File: config.mk
export PLATFORM = ihp-sg13g2
export DESIGN_NAME = stack_arbiter
export DESIGN_NICKNAME = d
export VERILOG_FILES = /design/src/rtl/stack_pkg.sv /design/src/rtl/stack_arb_rr.sv /design/src/rtl/stack_arbiter.sv
export SDC_FILE = /design/constraint.sdc
export NUM_CORES = 1
export LEC_CHECK = 0
export BUFFER_PORTS_ARGS = -buffer_cell sg13g2_buf_2
export CORE_AREA = 20 20 83 86
export CTS_BUF_LIST = sg13g2_buf_8
export DETAILED_ROUTE_END_ITERATION = 7
export DIE_AREA = 0 0 103 106
export PLACE_DENSITY_LB_ADDON = 0.2
export SLEW_MARGIN = 10
export SYNTH_ARGS = -nofsm -noshare
export SYNTH_HDL_FRONTEND = slang
export SYNTH_HIERARCHICAL = 1
export SYNTH_SLANG_ARGS = --single-unit
File: constraint.sdc
create_clock -name CLK -period 3.6 [get_ports CLK]
set_input_delay 0.54 -clock CLK [delete_from_list [all_inputs] [get_ports CLK]]
set_output_delay 0.54 -clock CLK [all_outputs]
set_load 0.005 [all_outputs]
File: src/rtl/stack_pkg.sv
// rtl/stack_pkg.sv - shared types and default sizes for the stack arbiter slice
package stack_pkg;

  localparam int DEF_DEPTH = 5;
  localparam int DEF_DW    = 4;
  localparam int DEF_IW    = 3;

  typedef enum logic [1:0] {
    CMD_NOP  = 2'b00,
    CMD_PUSH = 2'b01,
    CMD_POP  = 2'b10,
    CMD_GET  = 2'b11
  } cmd_e;

  typedef enum logic [1:0] {
    IDLE  = 2'b00,
    ISSUE = 2'b01,
    RESP  = 2'b10
  } state_e;

endpackage

File: src/rtl/stack_arb_rr.sv
// rtl/stack_arb_rr.sv - 2-way grant logic; STACK_ARB_RR_EN selects round-robin over fixed priority
module stack_arb_rr (
  input  logic       CLK,
  input  logic       RESET,
  input  logic [1:0] req,
  input  logic       advance,
  output logic       gnt_id,
  output logic       gnt_valid
);

  // ptr names the client that wins a tie; 0 after reset
  logic ptr;
  logic ptr_next;

  // tie-break pointer register
  always_ff @(posedge CLK or posedge RESET) begin
    if (RESET) ptr <= 1'b0;
    else       ptr <= ptr_next;
  end

  // winner: a lone requester wins, a tie goes to the pointer
  always_comb begin
    gnt_valid = |req;
    gnt_id    = (req == 2'b11) ? ptr : req[1];
  end

  // pointer update on each accepted grant
  always_comb begin
`ifdef STACK_ARB_RR_EN
    ptr_next = advance ? ~gnt_id : ptr;
`else
    // fixed priority: the pointer stays pinned to client 0
    ptr_next = advance ? 1'b0 : ptr;
`endif
  end

endmodule

File: src/rtl/stack_arbiter.sv
// rtl/stack_arbiter.sv - two-client req/ack sequencer for the stack; STACK_ARB_RR_EN enables round-robin
module stack_arbiter
  import stack_pkg::*;
#(
  parameter int DEPTH = DEF_DEPTH,
  parameter int DW    = DEF_DW,
  parameter int IW    = DEF_IW
) (
  input  logic          CLK,
  input  logic          RESET,
  input  logic [1:0]    req,
  input  logic [1:0]    cmd0,
  input  logic [1:0]    cmd1,
  input  logic [IW-1:0] idx0,
  input  logic [IW-1:0] idx1,
  input  logic [DW-1:0] wdata0,
  input  logic [DW-1:0] wdata1,
  output logic [1:0]    ack,
  output logic          err,
  output logic [DW-1:0] rdata,
  output logic [1:0]    stk_cmd,
  output logic [IW-1:0] stk_index,
  output logic [DW-1:0] stk_wdata,
  output logic          stk_wdata_oe,
  input  logic [DW-1:0] stk_rdata,
  output logic [IW-1:0] count,
  output logic          full,
  output logic          empty
);

  localparam logic [IW-1:0] DEPTH_C = IW'(DEPTH);
  localparam logic [IW-1:0] ONE_C   = IW'(1);

  state_e        state;
  state_e        state_next;

  logic          gnt_id;
  logic          gnt_valid;
  logic          take;

  cmd_e          sel_cmd;
  logic [IW-1:0] sel_idx;
  logic [DW-1:0] sel_wdata;
  logic          sel_legal;

  logic          lat_id;
  cmd_e          lat_cmd;
  logic [IW-1:0] lat_idx;
  logic [DW-1:0] lat_wdata;
  logic          err_q;
  logic [DW-1:0] rdata_q;
  logic [IW-1:0] count_q;

  assign take = (state == IDLE) && gnt_valid;

  stack_arb_rr u_arb (
    .CLK       (CLK),
    .RESET     (RESET),
    .req       (req),
    .advance   (take),
    .gnt_id    (gnt_id),
    .gnt_valid (gnt_valid)
  );

  // winner's request fields and their legality against the current occupancy
  always_comb begin
    sel_cmd   = gnt_id ? cmd_e'(cmd1) : cmd_e'(cmd0);
    sel_idx   = gnt_id ? idx1 : idx0;
    sel_wdata = gnt_id ? wdata1 : wdata0;
    sel_legal = 1'b1;
    case (sel_cmd)
      CMD_PUSH: sel_legal = (count_q < DEPTH_C);
      CMD_POP:  sel_legal = (count_q != '0);
      CMD_GET:  sel_legal = (sel_idx < count_q);
      default:  sel_legal = 1'b1;
    endcase
  end

  // state register
  always_ff @(posedge CLK or posedge RESET) begin
    if (RESET) state <= IDLE;
    else       state <= state_next;
  end

  // next state and stack/client drive; the stack sees a command only in ISSUE
  always_comb begin
    state_next   = state;
    stk_cmd      = CMD_NOP;
    stk_index    = '0;
    stk_wdata    = '0;
    stk_wdata_oe = 1'b0;
    ack          = 2'b00;
    err          = 1'b0;
    case (state)
      IDLE: begin
        if (gnt_valid) begin
          if (sel_legal && (sel_cmd != CMD_NOP)) state_next = ISSUE;
          else                                   state_next = RESP;
        end
      end
      ISSUE: begin
        stk_cmd = lat_cmd;
        if (lat_cmd == CMD_GET) stk_index = lat_idx;
        if (lat_cmd == CMD_PUSH) begin
          stk_wdata    = lat_wdata;
          stk_wdata_oe = 1'b1;
        end
        state_next = RESP;
      end
      RESP: begin
        ack        = lat_id ? 2'b10 : 2'b01;
        err        = err_q;
        state_next = IDLE;
      end
      default: state_next = IDLE;
    endcase
  end

  // latch the granted request so later client changes cannot disturb it
  always_ff @(posedge CLK or posedge RESET) begin
    if (RESET) begin
      lat_id    <= 1'b0;
      lat_cmd   <= CMD_NOP;
      lat_idx   <= '0;
      lat_wdata <= '0;
      err_q     <= 1'b0;
    end else if (take) begin
      lat_id    <= gnt_id;
      lat_cmd   <= sel_cmd;
      lat_idx   <= sel_idx;
      lat_wdata <= sel_wdata;
      err_q     <= ~sel_legal;
    end
  end

  // response data: cleared at grant, loaded from the stack at the end of a pop/get ISSUE
  always_ff @(posedge CLK or posedge RESET) begin
    if (RESET) begin
      rdata_q <= '0;
    end else if (take) begin
      rdata_q <= '0;
    end else if ((state == ISSUE) && ((lat_cmd == CMD_POP) || (lat_cmd == CMD_GET))) begin
      rdata_q <= stk_rdata;
    end
  end

  // occupancy tracks only commands that actually reached the stack
  always_ff @(posedge CLK or posedge RESET) begin
    if (RESET) begin
      count_q <= '0;
    end else if (state == ISSUE) begin
      if (lat_cmd == CMD_PUSH)     count_q <= count_q + ONE_C;
      else if (lat_cmd == CMD_POP) count_q <= count_q - ONE_C;
    end
  end

  assign rdata = rdata_q;
  assign count = count_q;
  assign full  = (count_q == DEPTH_C);
  assign empty = (count_q == '0);

endmodule

Yosys cells after proc, flatten, opt, wreduce, memory -nomap -nowiden
Index checks and enable logic that the tools add are counted.

Register bits: 20. Bits of input ports: 26. Word-level logic and storage cells: 58.

Add/sub/neg operators: 2. $lt $le $gt $ge: 2. Equality and inequality tests: 11. Muxes and demuxes: 22. Bitwise operators: 1. Reduce and logical (&&, ||, !) cells: 12.

Operators by type and width (number): two-way mux 4 bit (5); two-way mux 3 bit (5); equality test 2 bit, second input constant (6); two-way mux 2 bit (6); equality test 2 x 1 -> 1 bit, second input constant (3); nonzero test 2 bit (3); two-way mux 1 bit (4); one-hot mux 2 bit (2 select lines) (1); adder 3 x 1 -> 3 bit, second input constant (1); equality test 3 bit, second input constant (1); logical AND 1 bit (3); zero test 3 bit (1); < comparator 3 bit (1); < comparator 3 bit, second input constant (1); one-hot mux 1 bit (3 select lines) (1); nonzero test 3 bit (1); subtractor 3 x 1 -> 3 bit, second input constant (1); zero test 2 bit (1); inequality test 2 bit, second input constant (1); AND reduction 2 bit (1); OR reduction 2 bit (1); logical OR 1 bit (1); NOT 1 bit (1).

Logic depth before layout (Yosys ltp)
Gate-level depths: netlist (run 1).

Word-level depth: 9. Gate-level depth with buffers: 7. Gate-level depth less buffers: 6.

By module
The synthesis (run 1) kept the hierarchy.

By module, submodules not included: stack_arbiter (instances 1, cells an instance 124, area an instance 2059.2 µm², sequential area each 979.8 µm²); stack_arb_rr (instances 1, cells an instance 2, area an instance 18.1 µm², sequential area each 0.0 µm²).

Least setup slack after synthesis (run 1)
OpenSTA, ideal clock, no wires.

Kind: input-to-reg. From: input port req[1]. To: register state[0]. Data arrival time: 1.424 ns. Data required time: 3.484 ns. Setup slack: 2.059 ns. Stages on the path: 7. Cell sequence: nor2b_1 -> buf_16 -> mux2_1 -> or2_1 -> a221oi_1 -> a21o_2 -> and2_1.

Cells in the longest elaborated chain, start to end: 9.

RTL lines: from (decl) (line stack_arbiter.sv:11) `input logic [1:0] req,`; equality test 2 bit (line stack_arb_rr.sv:24) `gnt_id = (req == 2'b11) ? ptr : req[1];`; two-way mux 1 bit (line stack_arb_rr.sv:24); two-way mux 3 bit or two-way mux 2 bit (tied branches) (line stack_arbiter.sv:68, stack_arbiter.sv:67); < comparator 3 bit (tied with other cells) (line stack_arbiter.sv:74) `CMD_GET: sel_legal = (sel_idx < count_q);`; one-hot mux 1 bit (3 select lines) (line stack_arbiter.sv:71) `case (sel_cmd)`; logical AND 1 bit (line stack_arbiter.sv:97) `if (sel_legal && (sel_cmd != CMD_NOP)) state_next = ISSUE;`; two-way mux 2 bit (line stack_arbiter.sv:97); two-way mux 2 bit (line stack_arbiter.sv:96) `if (gnt_valid) begin`; one-hot mux 2 bit (2 select lines) (line stack_arbiter.sv:94) `case (state)`; to (signal assigned) (line stack_arbiter.sv:82) `else state <= state_next;`; to (decl) (line stack_arbiter.sv:34) `state_e state;`.

Parallel ways exist; a longest one is shown, timed or not. The select of a mux whose other input is x is not followed. A chain may end at the register's enable or synchronous reset.

Final worst setup path (run 1)
From: input port req[1]. To: register state[0].

Cells in the longest elaborated chain, start to end: 9.

RTL lines: equality test 2 bit (line stack_arb_rr.sv:24); two-way mux 1 bit * (line stack_arb_rr.sv:24); named net gnt_id (line stack_arbiter.sv:37) `logic gnt_id;`; two-way mux 3 bit or two-way mux 2 bit (tied branches) (line stack_arbiter.sv:68, stack_arbiter.sv:67); < comparator 3 bit (tied with other cells) (line stack_arbiter.sv:74); one-hot mux 1 bit (3 select lines) (line stack_arbiter.sv:71); logical AND 1 bit * (line stack_arbiter.sv:97); two-way mux 2 bit * (line stack_arbiter.sv:97); two-way mux 2 bit * (line stack_arbiter.sv:96); one-hot mux 2 bit (2 select lines) * (line stack_arbiter.sv:94).

The timed path passes the listed nets; every way through them passes the cells marked *. The select of a mux whose other input is x is not followed.

==> results of run 1 <==
-- state kept, by name (all words and copies together) (netlist names) --
| name | flops |
|---|---|
| lat_wdata | 4 |
| rdata | 4 |
| count | 3 |
| lat_idx | 3 |
| lat_cmd | 2 |
| state | 2 |
| err_q | 1 |
| lat_id | 1 |
-- per-stage QoR --
step,worst slack [ps],instances,hold slack [ps],area (um2)
3_5_place_dp,1840,175,295,2470
2_1_floorplan,2060,126,269,2080
4_1_cts,1920,180,300,2590
3_3_place_gp,1890,175,288,2470
5_1_grt,1850,180,314,2590
6_report,1940,180,301,2590
-- Yosys cell counts (all sizes together) --
master        n  share of area
nor2          9          0.031
xnor2         4          0.028
and2         13          0.057
dlygate4sd1   1         0.0070
nor2b        10          0.044
inv           9          0.024
nand2         5          0.017
a221oi        1         0.0070
a22oi         5          0.026
nand2b        4          0.020
buf           6          0.042
or2           3          0.013
a21oi        10          0.044
a21o          2          0.013
mux2         10          0.090
nor3          2         0.0087
dfrbpq       20           0.47
o21ai         9          0.039
nand3         1         0.0044
and4          1         0.0070
or3           1         0.0061
-- worst paths after layout --
path                                   start            to  slack, ps  cells past startpoint
worst max-delay path                  req[1]      state[0]       1940                      8
worst min-delay path            lat_wdata[2]  lat_wdata[2]        300                      2
worst max register to register      count[1]      state[0]       2520                      6
worst min register to register  lat_wdata[2]  lat_wdata[2]        300                      2
max in group asynchronous              RESET    lat_idx[2]       2460                      4
min in group asynchronous              RESET      rdata[3]        700                      2
-- critical path: stages --
cell and delay (ps):
buf_2 50, nor2b_1 170, buf_1 190, mux2_1 210, or2_1 120, a221oi_1 150
a21o_2 160, and2_1 90
-- placed cells by master (no fill, tap or decap), types with 4 or more instances in the layout --
cell,instances
buf_2,47
dfrbpq_1,20
and2_1,13
a21oi_1,10
nor2b_1,10
nor2_1,9
o21ai_1,9
inv_1,9
buf_1,9
mux2_1,7
nand2_1,5
a22oi_1,5
buf_8,5
xnor2_1,4
-- power groups by stage --
| stage | Clock [mW] | Sequential, mW | Combinational (mW) |
|---|---|---|---|
| final | 0.155 | 0.480 | 0.272 |
| after floorplan | 0 | 0.470 | 0.189 |
| after CTS | 0.157 | 0.481 | 0.276 |
| after global routing | 0.166 | 0.489 | 0.305 |
| after detailed placement | 0 | 0.482 | 0.274 |
| after global placement | 0 | 0.479 | 0.267 |
-- layout make-up --
cell class | instances | area [um2] | share of cell area
Inverter | 9 | 49.0 | 0.0189
Timing Repair Buffer | 56 | 492 | 0.190
Sequential cell | 20 | 980 | 0.379
Clock buffer | 5 | 118 | 0.0456
Multi-Input combinational cell | 90 | 947 | 0.366
-- routing by layer --
metal   GRT usage  vias up  share of wire
Metal2      0.167      409           0.60
Metal5          0        -              0
Metal4          0        0          0.020
Metal1          -      548              -
Metal3     0.0823       24           0.38
-- logic make-up (layout without fill, tap and decap cells) --
group | Yosys count | in the layout | share of synthesized area
compound gates | 27 | 27 | 0.129
mux | 10 | 10 | 0.0900
simple gates | 49 | 49 | 0.209
buf+inv | 16 | 70 | 0.0725
flops | 20 | 20 | 0.472
xor+xnor | 4 | 4 | 0.0280
==> reports/qor.yml, run 1 <==
die:
  die_w_um: 103
  initial_utilization: 0.550
  num_rows: 16
  io_pins: 48
  dieArea_um2: 10900
  taps: 0
  core_um2: 3770
  die_h_um: 106
synth:
  syn_nets: 152
  synthesis.area_um2: 2080
  yosysWarnings: 4
  ys_ff_latch: 20
  synth_cell_type_count: 26
  syn_area_per_cell_um2: 16.5
  synth-seq-area-share: 0.472
  syn_inst: 126
clocking:
  clk-insertion-delay-late_ps: 140
  cts_tree: "done"
  clockBufferDepth: 2
  postCtsHoldBufs: 0
  cts_max_level: 2
  cts_root_buf: "buf_8"
  cts_resized: 0
  postCtsSetupBuffers: 0
  clock-sinks: 20
  numCtsBuffers: 5
  clk_pin_slew_ps: 20
sta:
  setup_viol_count_final: 0
  period_minus_slack_ps: 1660
  hold_viol_final: 0
  rsz0062_at_grt: "no"
  fin_skew_ps: 1.02
  final_max_slew_viol_count: 0
  fin_setup_tns_ps: 0
  period_share: 0.461
  drv_fanout: 0
  slew_headroom: 0.910
  fmax_mhz: 602
  worst_pin_slew_ps: 225
setup_path:
  crit_required_ps: 3620
  worstSetupStartpointType: "input pin"
  worstPathMaxFanout: 7
  end_kind: "flip-flop"
  worst-endpoint-arrival_ps: 1680
  worstSetupPathType: "input pin to flip-flop"
detailed_routing:
  vias: 981
  first_iter_violations: 69
  metal3WireLength_um: 1690
  ant_nets: 0
  route.metal4.wl_um: 89
  wl_metal2_um: 2660
  wl_um: 4450
  via_per_inst: 5.45
  first_pass_iters: 4
  drc_errors: 0
  wl_per_cell_um: 24.7
place:
  routabilityCongestion: 0.509
  portBuffers: 47
  dp_hpwl_um: 3720
pwr:
  seqPwrFrac: 0.529
  switchingPower_mw: 0.226
  power_density_nw_per_um2: 351
  internal_power_mw: 0.681
  ir_drop_mv: 1.57
  power.share.combinational: 0.300
  p_leak_nw: 87.6
  switching_share: 0.249
  clkPwrFrac: 0.171
  total_power_mw: 0.907
min_path:
  min_path_type: "flip-flop to flip-flop"
layout:
  nNetsFinal: 208
  syn2layout_area_growth_pct: 24.5
  n_fill_cell: 206
  antenna_cells: 0
  drive_gt1_frac: 0.317
  fin_util: 0.685
status:
  status: "complete, no violations"
global_route:
  grt_first_pass_wirelength_um: 6790
  track_usage: 0.0591
  grt_pass1_vias: 981
  grt.overflow.total: 0
  grt_max_degree: 9
  antenna_found_initial: 0
flow_run:
  maxCapViolations: 0
No activity file was read; power rests on OpenSTA's default activity.
==> run 2: changes to the inputs <==
Settings changed: CORE_AREA 20 20 83 86 to not set, CORE_MARGIN set to 20, CORE_UTILIZATION set to 51, DIE_AREA 0 0 103 106 to not set.
Clock period 3.6 ns to 1.7 ns, I/O delays scaled along.
==> run 2 against run 1 <==
Effect of this change: clock power up 110%; sequential power grew 110%; clock skew barely moved; utilization is 1.2 points lower; register-to-register slack worse by 1900 ps; power is 110% higher; sequential cell count did not move; combinational power increased by 110%; non-clock buffer count fell by 1; die area fell by 1.3%; critical path depth decreased by 3; critical endpoint is now stk_wdata[3]; largest cell class unchanged; highest routed layer unchanged.
==> reports/qor.yml, run 2 (synthesis gave the netlist of run 1 again) <==
global_route:
  grt_first_pass_wirelength_um: 7070
  antenna_found_initial: 0
  grt_pass1_vias: 1034
  grt.overflow.total: 0
  track_usage: 0.0626
  grt_max_degree: 9
sta:
  fin_skew_ps: 0.569
  setup_viol_count_final: 0
  period_minus_slack_ps: 1400
  final_max_slew_viol_count: 0
  hold_ws_ps: 299
  rsz0062_at_grt: "no"
  period_share: 0.822
  slew_headroom: 0.899
  drv_fanout: 0
  fin_setup_tns_ps: 0
  fmax_mhz: 715
  worst_pin_slew_ps: 253
  hold_viol_final: 0
  fin_ws_ps: 302
setup_path:
  end_kind: "primary output"
  worstPathMaxFanout: 5
  worst-endpoint-arrival_ps: 1140
  worstSetupPathType: "flip-flop to primary output"
  cpPeakStageDelay_ps: 220
  path_delay_family: "simple AND/OR/NAND/NOR gates"
  cp_slowest_cell: "dfrbpq_1"
  cp_num_buf_inv: 1
  cp_cell_sequence: "nor2b_1, and2_1, nor2b_1, and2_1, buf_2"
  worstSetupStartpointType: "flip-flop"
  crit_required_ps: 1440
layout:
  layout.cells.most_common: "buf_2"
  nNetsFinal: 207
  syn2layout_area_growth_pct: 24.1
  antenna_cells: 0
  drive_gt1_frac: 0.318
  n_fill_cell: 215
  final_cell_mix: "47 x buf_2, 20 x dfrbpq_1, 13 x and2_1"
  fin_cells: 179
clocking:
  cts_resized: 0
  postCtsSetupBuffers: 0
  postCtsHoldBufs: 0
  clk-insertion-delay-late_ps: 140
  cts_root_buf: "buf_8"
  cts_tree: "done"
  clockBufferDepth: 2
  clk_pin_slew_ps: 20
  numCtsBuffers: 5
  clock-sinks: 20
  cts_max_level: 2
place:
  routabilityCongestion: 0.518
  portBuffers: 47
  dp_hpwl_um: 3940
  pre_cts_slack_ps: 226
  dp.cells: 174
detailed_routing:
  first_pass_iters: 4
  wl_per_cell_um: 25.7
  via_per_inst: 5.48
  vias: 981
  ant_nets: 0
  drc_errors: 0
  first_iter_violations: 68
  wl_um: 4600
flow_run:
  maxCapViolations: 0
die:
  initial_utilization: 0.542
  core_um2: 3830
  die_w_um: 104
  taps: 0
  die_h_um: 104
  num_rows: 16
  io_pins: 48
  dieArea_um2: 10800
pwr:
  ir_drop_mv: 6.24
  power_density_nw_per_um2: 748
  total_power_mw: 1.93
  p_leak_nw: 90.7
min_path:
  min_path_type: "flip-flop to flip-flop"
status:
  status: "complete, no violations"
[run 2: cell count changes in the layout (fill, tap and decap cells not counted), sizes merged]
cell | previous run | this run
buf | 61 | 60
[run 2: area by class of cell]
cell class | count | area (um2) | area share
inverter | 9 | 49.0 | 0.0190
multi-input combinational | 90 | 947 | 0.367
timing repair buffer | 55 | 484 | 0.188
clock buffer | 5 | 118 | 0.0457
sequential | 20 | 980 | 0.380
[run 2: per-layer routing]
metal   vias up  routed length [um]  track usage
Metal1      543                   -            -
Metal2      421                2900        0.181
Metal3       17                1640       0.0831
Metal4        0                  67            0
Metal5        -                   0            0
[run 2: path summary, 6_finish.rpt]
kind / startpoint / end / slack [ps] / depth (start not counted)
worst max-delay path: state[0] / stk_wdata[3] / 300 / 5
worst min-delay path: rdata[2] / rdata[2] / 300 / 2
worst max register to register: state[1] / lat_idx[1] / 590 / 4
worst min register to register: rdata[2] / rdata[2] / 300 / 2
max in group asynchronous: RESET / lat_wdata[1] / 970 / 3
min in group asynchronous: RESET / rdata[3] / 420 / 2
[run 2: metrics by stage]
stage | cell area, um2 | util
floorplan | 2080 | -
global placement | 2460 | 0.642
detailed placement | 2460 | 0.642
CTS | 2580 | 0.673
global route | 2580 | 0.673
finish | 2580 | 0.673
[run 2: power breakdown]
| group | internal [mW] | switching, mW | total [mW] |
|---|---|---|---|
| clock | 0.216 | 0.111 | 0.328 |
| sequential | 0.927 | 0.0997 | 1.03 |
| combinational | 0.298 | 0.275 | 0.574 |
| total | 1.44 | 0.487 | 1.93 |
[run 2: worst min-delay path, stage by stage (launching register included)]
cell and delay [ps]:
dfrbpq_1 170, a22oi_1 60, inv_1 30
